File: src/rtl/return_sequencer.sv
// Return-instruction sequencer: reads the saved RA from the stack, then writes back PC/RA/SP.
// Optional build macro RET_ALIGN_CHECK_EN rejects an odd return address before any memory read.
module return_sequencer #(
    parameter int unsigned MAX_WAIT = 255,
    parameter logic [15:0] SP_STEP  = 16'd2
) (
    input  logic        clk,
    input  logic        rst,
    input  logic        start,
    input  logic [15:0] ra_in,
    input  logic [15:0] sp_in,
    output logic        mem_req,
    output logic [15:0] mem_addr,
    input  logic        mem_ack,
    input  logic [15:0] mem_rdata,
    output logic [15:0] pc_out,
    output logic [15:0] ra_out,
    output logic [15:0] sp_out,
    output logic        pc_we,
    output logic        ra_we,
    output logic        sp_we,
    output logic        busy,
    output logic        done,
    output logic        err
);

    typedef enum logic [1:0] {IDLE, READ, COMMIT, ERROR} state_t;

    // Timeout fires on the unacknowledged cycle that brings the count to MAX_WAIT.
    localparam logic [7:0] WAIT_LAST = 8'(MAX_WAIT - 1);

    state_t      state_q, state_d;
    logic [15:0] ra_lat_q, ra_lat_d;
    logic [15:0] sp_lat_q, sp_lat_d;
    logic [7:0]  cnt_q, cnt_d;
    logic [15:0] pc_q, pc_d;
    logic [15:0] rout_q, rout_d;
    logic [15:0] spout_q, spout_d;

    always_ff @(posedge clk) begin
        if (rst) begin
            state_q  <= IDLE;
            ra_lat_q <= '0;
            sp_lat_q <= '0;
            cnt_q    <= '0;
            pc_q     <= '0;
            rout_q   <= '0;
            spout_q  <= '0;
        end else begin
            state_q  <= state_d;
            ra_lat_q <= ra_lat_d;
            sp_lat_q <= sp_lat_d;
            cnt_q    <= cnt_d;
            pc_q     <= pc_d;
            rout_q   <= rout_d;
            spout_q  <= spout_d;
        end
    end

    always_comb begin
        state_d  = state_q;
        ra_lat_d = ra_lat_q;
        sp_lat_d = sp_lat_q;
        cnt_d    = cnt_q;
        pc_d     = pc_q;
        rout_d   = rout_q;
        spout_d  = spout_q;
        case (state_q)
            IDLE: begin
                if (start) begin
                    ra_lat_d = ra_in;
                    sp_lat_d = sp_in;
                    cnt_d    = '0;
`ifdef RET_ALIGN_CHECK_EN
                    state_d  = ra_in[0] ? ERROR : READ;
`else
                    state_d  = READ;
`endif
                end
            end
            READ: begin
                if (mem_ack) begin
                    // Writeback values are registered here so they appear during COMMIT and hold after.
                    pc_d    = ra_lat_q;
                    rout_d  = mem_rdata;
                    spout_d = sp_lat_q + SP_STEP;
                    state_d = COMMIT;
                end else begin
                    cnt_d = cnt_q + 8'd1;
                    if (cnt_q == WAIT_LAST) state_d = ERROR;
                end
            end
            COMMIT:  state_d = IDLE;
            ERROR:   state_d = IDLE;
            default: state_d = IDLE;
        endcase
    end

    assign mem_req  = (state_q == READ);
    assign mem_addr = sp_lat_q;
    assign pc_out   = pc_q;
    assign ra_out   = rout_q;
    assign sp_out   = spout_q;
    assign pc_we    = (state_q == COMMIT);
    assign ra_we    = (state_q == COMMIT);
    assign sp_we    = (state_q == COMMIT);
    assign done     = (state_q == COMMIT);
    assign err      = (state_q == ERROR);
    assign busy     = (state_q != IDLE);

endmodule

File: config.mk
export PLATFORM = ihp-sg13g2
export DESIGN_NAME = return_sequencer
export DESIGN_NICKNAME = d
export VERILOG_FILES = /design/src/rtl/return_sequencer.sv
export SDC_FILE = /design/constraint.sdc
export NUM_CORES = 1
export LEC_CHECK = 0
export ABC_AREA = 1
export BUFFER_PORTS_ARGS = -buffer_cell sg13g2_buf_4
export CORE_MARGIN = 24
export CORE_UTILIZATION = 50
export CTS_CLUSTER_DIAMETER = 40
export CTS_CLUSTER_SIZE = 6
export DETAILED_ROUTE_END_ITERATION = 10
export MAX_ROUTING_LAYER = Metal4
export PLACE_DENSITY = 0.8
export SETUP_SLACK_MARGIN = 0.3
export SLEW_MARGIN = 20
export SYNTH_ARGS = -nofsm -noshare
export SYNTH_HDL_FRONTEND = slang
export SYNTH_SLANG_ARGS = --single-unit
File: constraint.sdc
create_clock -name clk -period 3.45 [get_ports clk]
set_clock_uncertainty 0.15 [all_clocks]
set_input_delay 0.1725 -clock clk [delete_from_list [all_inputs] [get_ports clk]]
set_output_delay 0.1725 -clock clk [all_outputs]
set_load 0.01 [all_outputs]
==> flow_summary_export.csv, run 1 <==
group,metric,value,unit
sta,fmax,526,MHz
hold_path,min-delay-start,"ra_out[3]",
drt,dr.first_iter.drc_count,156,
sta,tns,0,ns
clocking,cts_tree,"built",
setup_path,cp_data_required_time,3.49,ns
setup_path,critPathCaptureType,"register",
grt,use_metal3,11.5,%
setup_path,critPathBufInv,3,
cells_and_area,drive_gt1_share,20.9,%
pwr,p_per_area,222,mW/mm^2
die,core,0.0134,sq mm
synthesis,syn-cell-area,0.00706,sq mm
grt,grt_max_degree,17,
synthesis,synth_compound_area_share,21.7,%
grt,metal2_usage,21.9,%
drt,vias,3578,
clocking,cts_resized,0,
grt,grt_pass1_vias,3664,
clocking,cts_root_buf,"buf_4",
cells_and_area,nets,751,
synthesis,yosysWarnings,1,
sta,slew_headroom,91.6,%
synthesis,synth_seq_area_share,62.4,%
synthesis,synth.distinct_cells,20,
placement,post-place-ws,1.57,ns
clocking,max-clock-path-buffers,2,
job,max_cap_violations,0,
setup_path,path_class,"register to register",
clocking,path_clk_slew,0.04,ns
cells_and_area,fin_util,80.4,%
grt,grt_pass1_wl,25700,microns
grt,grt_overflow,0,
cells_and_area,antenna_cells,0,
grt,globalRouteTotalUtil,11.2,%
setup_path,crit_path_max_incr_delay,0.21,ns
placement,dp_hpwl,12700,microns
setup_path,critPathLaunchType,"register",
placement,globalplace.congestion,0.730,
drt,drc,0,
sta,setup_viol,0,
sta,worst_slack,1.55,ns
die,n_tap_cell,0,
drt,dr.pass1.iters,4,
hold_path,hold_class,"register to register",
clocking,cts_buffers,17,
clocking,clk_latency,0.33,ns
placement,dpl-instance-area,0.00954,sq mm
setup_path,r2r_setup_slack,1.55,ns
synthesis,post_synth.cell_area_avg,17.3,sq um
setup_path,startpoint,"state_q[0]",
synthesis,synth-simple-area-share,6.99,%
synthesis,synth-xor-area-share,1.23,%
setup_path,timing.rr.start,"state_q[0]",
synthesis,ys.flop_type,"dfrbpq_1",
synthesis,ys_ff_latch,90,
setup_path,cp_max_fo,4,
cells_and_area,area_growth,53.1,%
sta,layout_min_cycle_time,1.90,ns
pwr,leakagePower,262,nW
clocking,cts.sinks,90,
cells_and_area,stdcell_area,0.0108,sq mm
drt,ant_nets,0,
setup_path,arrival,1.94,ns
synthesis,synth.area.mux_share,0,%
placement,portBuffers,122,
sta,rsz0062_at_grt,"false",
sta,fin_crit_sh,55.1,%
pwr,peakVddDrop,6.23,mV
synthesis,synth_comb_area_leader,"compound AO/OA/AOI/OAI gates",
grt,metal4_usage,0.254,%
run_status,outcome,"complete, but fails checks",
die,initial_core_util,52.5,%
cells_and_area,fillers,515,
die,std_cell_rows,30,
die,die_y,167,microns
setup_path,cp_top_family,"simple AND/OR/NAND/NOR gates",
die,die_x,167,microns
setup_path,crit_chain,"inv_1, nor2_1, inv_1, nor2_1, inv_1, nand2_1, and3_1, nand2_1, nor2b_1, nand2_1, nor3_1, nor2_1, nor3_1",
sta,slew_viol_final,0,
sta,hold_violations,0,
setup_path,cp_slowest_cell,"dfrbpq_1",
drt,drt_wl_total,16700,microns
run_status,failed_checks,"max-fanout violations",
die,ios,123,
grt,grt.busiest_layer,"Metal2",
clocking,cts_max_level,4,
synthesis,syn_inst,409,
sta,drv_fanout,1,
drt,wl_per_cell,23.7,microns
sta,tightest_slew,0.210,ns
grt,antenna_found_initial,0,
die,die_area,0.0278,sq mm
drt,via_per_inst,5.09,
[worst paths after layout]
kind                                  end  cells after the start
worst min register to register  ra_out[3]                      2
worst max register to register   cnt_q[7]                     13
worst min-delay path            ra_out[3]                      2
worst max-delay path             cnt_q[7]                     13
[synthesized netlist by cell type, types with 2 or more instances]
cell	instances	area [sq um]
dfrbpq_1	90	4410
a21oi_1	87	789
o21ai_1	82	744
inv_1	58	316
buf_1	28	203
nand2_1	12	87.1
nor2_1	11	79.8
nor3_1	10	90.7
nand2b_1	6	54.4
xnor2_1	6	87.1
nand3_1	3	27.2
nor2b_1	3	27.2
nor3_2	3	49.0
inv_2	2	14.5
nand2_2	2	21.8
nand4_1	2	21.8
[worst reg2reg max path, delay by kind of cell (launching register included)]
family	cells	stage delay [ns]
DFF	1	0.21
buffers and inverters	3	0.21
and+or+nand+nor	10	1.19
[layout make-up]
class	instances	area (sq um)	share of cell area [%]
tie	90	653	6.04
sequential	90	4410	40.8
clock buffer	17	392	3.62
multi-input combinational	230	2110	19.6
timing repair buffer	210	2880	26.6
inverter	60	330	3.05
clock inverter	6	32.7	0.302
[per-stage QoR]
stage	hold WS [ns]	total power, W	std cells
after global placement	0.127	0.00176	628
final	0.143	0.00240	703
after floorplan	0.0752	0.00163	498
after detailed placement	0.133	0.00176	628
after global routing	0.142	0.00248	703
after CTS	0.122	0.00241	703
[kinds of logic after synthesis]
kind of cell,count (synthesis)
buffers and inverters,88
AOI/OAI and AO/OA,169
other,1
and+or+nand+nor,55
DFF,90
xor gates and xnor gates,6
[layer usage]
metal   routed length [microns]  vias to the layer above
Metal4                      485                        0
Metal3                     6740                       79
Metal2                     9470                     1574
Metal5                        0                        -
Metal1                        -                     1925
[cell usage in the layout, fill, tap and decap left out, types with 6 or more instances in the layout]
cell / count
a21oi_1: 87
buf_1: 36
buf_4: 123
buf_8: 16
dfrbpq_1: 90
dlygate4sd3_1: 52
inv_1: 64
nand2_1: 12
nand2b_1: 6
nor2_1: 11
nor3_1: 10
o21ai_1: 82
tiehi: 90
xnor2_1: 6
[timing repair]
| action | 4_1_cts | 5_1_grt |
|---|---|---|
| setup buffers | 0 | 0 |
| hold buffers | 52 | 0 |
| hold endpoints to repair | 54 | 0 |
| endpoints found under the setup margin | 0 | 0 |
[power breakdown]
part,internal (W),switching (W)
clock network,0.000355,0.000256
logic,0.000141,0.000129
registers,0.00150,0.0000264
[sequential cells by signal (all words and copies together) (netlist names)]
signal / cells
sp_out: 16
state_q: 2
mem_addr: 16
pc_out: 16
ra_lat_q: 16
cnt_q: 8
ra_out: 16
No activity file was read; power rests on OpenSTA's default activity.
==> run 2, diff against run 1 <==
- CORE_UTILIZATION: 50 -> 47
- PLACE_DENSITY: 0.8 -> 0.79
- clock period: 3.45 -> 1.6 ns (I/O delays scaled with it)
==> run 2 against run 1 <==
Against the previous run:
- the run ends with max-fanout violations, negative setup slack unresolved
- sequential cell count unchanged
- non-clock buffer count up 59
- core utilization down 0.10 points
- worst setup slack worse by 1.6 ns
- die area up 4.5%
- routed wire length up 16%
- global-route usage up 1.1 points
- register-to-register slack worse by 1.6 ns
- first-iteration DRC count up 110%
- clock power up 130%
- fmax up 18%
- combinational power up 140%
- critical path type unchanged
- largest cell class unchanged
- largest power group unchanged
==> flow_summary_export.csv, run 2 (synthesis gave the netlist of run 1 again) <==
group,metric,value,unit
pwr,comb_power_share,12.0,%
hold_path,min_to,"ra_out[15]",
pwr,peakVddDrop,8.84,mV
sta,timing.hold.ws,0.140,ns
clocking,cts.sinks,90,
clocking,path_clk_slew,0.04,ns
die,n_tap_cell,0,
sta,tightest_slew,0.271,ns
die,die_y,171,microns
pwr,p_switching,0.000950,W
hold_path,hold_class,"register to register",
drt,dr.pass1.iters,4,
grt,grt_pass1_vias,3950,
grt,globalRouteTotalUtil,12.3,%
sta,layout_min_cycle_time,1.61,ns
cells_and_area,final_cells,770,
grt,grt_pass1_wl,28700,microns
pwr,p_per_area,463,mW/mm^2
grt,grt_overflow,0,
die,die_x,171,microns
drt,drt_wl_total,19300,microns
sta,fin_crit_sh,100,%
die,ios,123,
cells_and_area,layout_common_cells,"buf_4, tiehi, dfrbpq_1, a21oi_1, o21ai_1",
grt,grt_max_degree,17,
setup_path,critPathLaunchType,"register",
clocking,cts_buffers,17,
placement,dp.cells,636,
clocking,cts_root_buf,"buf_4",
grt,antenna_found_initial,0,
drt,wl_per_cell,25.1,microns
cells_and_area,mostFrequentLayoutCell,"buf_4",
setup_path,path_class,"register to register",
job,max_cap_violations,0,
pwr,total_power,0.00533,W
drt,drc,0,
pwr,p_sw_share,17.8,%
hold_path,hold_depth,2,
cells_and_area,area_growth,63.1,%
die,core,0.0143,sq mm
setup_path,arrival,1.67,ns
clocking,cts_tree,"built",
drt,via_per_inst,5.14,
pwr,leakagePower,284,nW
sta,slew_headroom,89.2,%
pwr,seqPwrFrac,61.6,%
pwr,power_frac_clock,26.4,%
die,std_cell_rows,31,
sta,fmax,623,MHz
setup_path,cp_data_required_time,1.66,ns
placement,globalplace.congestion,0.726,
clocking,cts_max_level,4,
hold_path,min-delay-start,"ra_out[15]",
placement,dp_hpwl,12800,microns
drt,ant_nets,0,
setup_path,cp_max_fo,3,
placement,post-place-ws,0.0889,ns
run_status,failed_checks,"max-fanout violations, negative setup slack",
setup_path,timing.rr.start,"mem_addr[2]",
sta,setup_viol,1,
setup_path,rr_worst_depth,16,
cells_and_area,fillers,535,
drt,vias,3959,
clocking,max-clock-path-buffers,2,
run_status,outcome,"complete, but fails checks",
sta,rsz0062_at_grt,"true",
setup_path,critPathCaptureType,"register",
cells_and_area,antenna_cells,0,
cells_and_area,drive_gt1_share,26.5,%
sta,hold_violations,0,
drt,dr.first_iter.drc_count,323,
setup_path,worstReg2RegEnd,"sp_out[4]",
sta,worst_slack,-0.00573,ns
setup_path,r2r_setup_slack,-0.006,ns
sta,drv_fanout,1,
pwr,p_int,0.00438,W
sta,slew_viol_final,0,
clocking,clk_latency,0.33,ns
placement,portBuffers,122,
die,initial_core_util,49.2,%
die,die_area,0.0291,sq mm
cells_and_area,nets,810,
## run 2: changes by cell type in the layout (fill, tap and decap cells not counted), sizes merged
cell	change
buf	+68
dlygate4sd3	-1
## run 2: power groups by stage
stage | combinational, W | clock [W] | sequential (W)
after global placement | 0.000486 | 0 | 0.00331
final | 0.000642 | 0.00141 | 0.00328
after detailed placement | 0.000500 | 0 | 0.00331
after CTS | 0.000597 | 0.00143 | 0.00328
after global routing | 0.000703 | 0.00153 | 0.00329
after floorplan | 0.000199 | 0 | 0.00332
## run 2: stage by stage
| step | cell area [sq um] | util (%) | setup TNS [ns] |
|---|---|---|---|
| 3_5_place_dp | 9650 | 67.3 | 0 |
| 6_report | 11500 | 80.3 | -0.00573 |
| 4_1_cts | 11300 | 78.5 | 0 |
| 2_1_floorplan | 7750 | - | -0.0150 |
| 3_3_place_gp | 9650 | 67.3 | 0 |
| 5_1_grt | 11500 | 80.3 | -0.174 |
## run 2: worst max path at each step
stage	start	to	slack [ns]	cells past startpoint
2_1_floorplan	mem_addr[1]	sp_out[15]	-0.01	11
3_3_place_gp	mem_addr[1]	sp_out[15]	0.15	11
3_5_place_dp	mem_addr[1]	sp_out[15]	0.09	11
4_1_cts	mem_addr[1]	sp_out[15]	0.09	11
5_1_grt	mem_addr[2]	sp_out[4]	-0.10	16
6_report	mem_addr[2]	sp_out[4]	-0.006	16
## run 2: repair_timing
item                                    CTS  global route
pin swaps                                11            14
setup buffers                            39            13
hold buffers                             51             0
hold endpoints to repair                 54             0
endpoints found under the setup margin   31            51
resized for setup                         6            41
## run 2: critical path: stages (launching register included)
cell,delay [ns]
dfrbpq_2,0.19
nand2_2,0.06
buf_1,0.07
buf_1,0.07
buf_1,0.07
buf_2,0.08
buf_2,0.07
buf_1,0.06
buf_1,0.06
buf_1,0.06
buf_1,0.06
buf_1,0.06
buf_1,0.06
buf_2,0.09
o21ai_1,0.09
nand2b_1,0.10
a21oi_2,0.08
## run 2: area by class of cell
type | instances | area (sq um) | area share, %
Inverter | 60 | 343 | 2.98
Clock buffer | 25 | 450 | 3.91
Multi-Input combinational cell | 230 | 2230 | 19.4
Timing Repair Buffer | 269 | 3390 | 29.5
Tie cell | 90 | 653 | 5.67
Sequential cell | 90 | 4420 | 38.4
Clock inverter | 6 | 32.7 | 0.284
## run 2: routing by layer
layer	routed length (microns)	up-vias	share of wire [%]	GRT usage, %
Metal1	-	2055	-	-
Metal3	7300	136	38	12.1
Metal5	0	-	0	-
Metal4	1050	0	5.4	0.606
Metal2	11000	1768	57	24.4
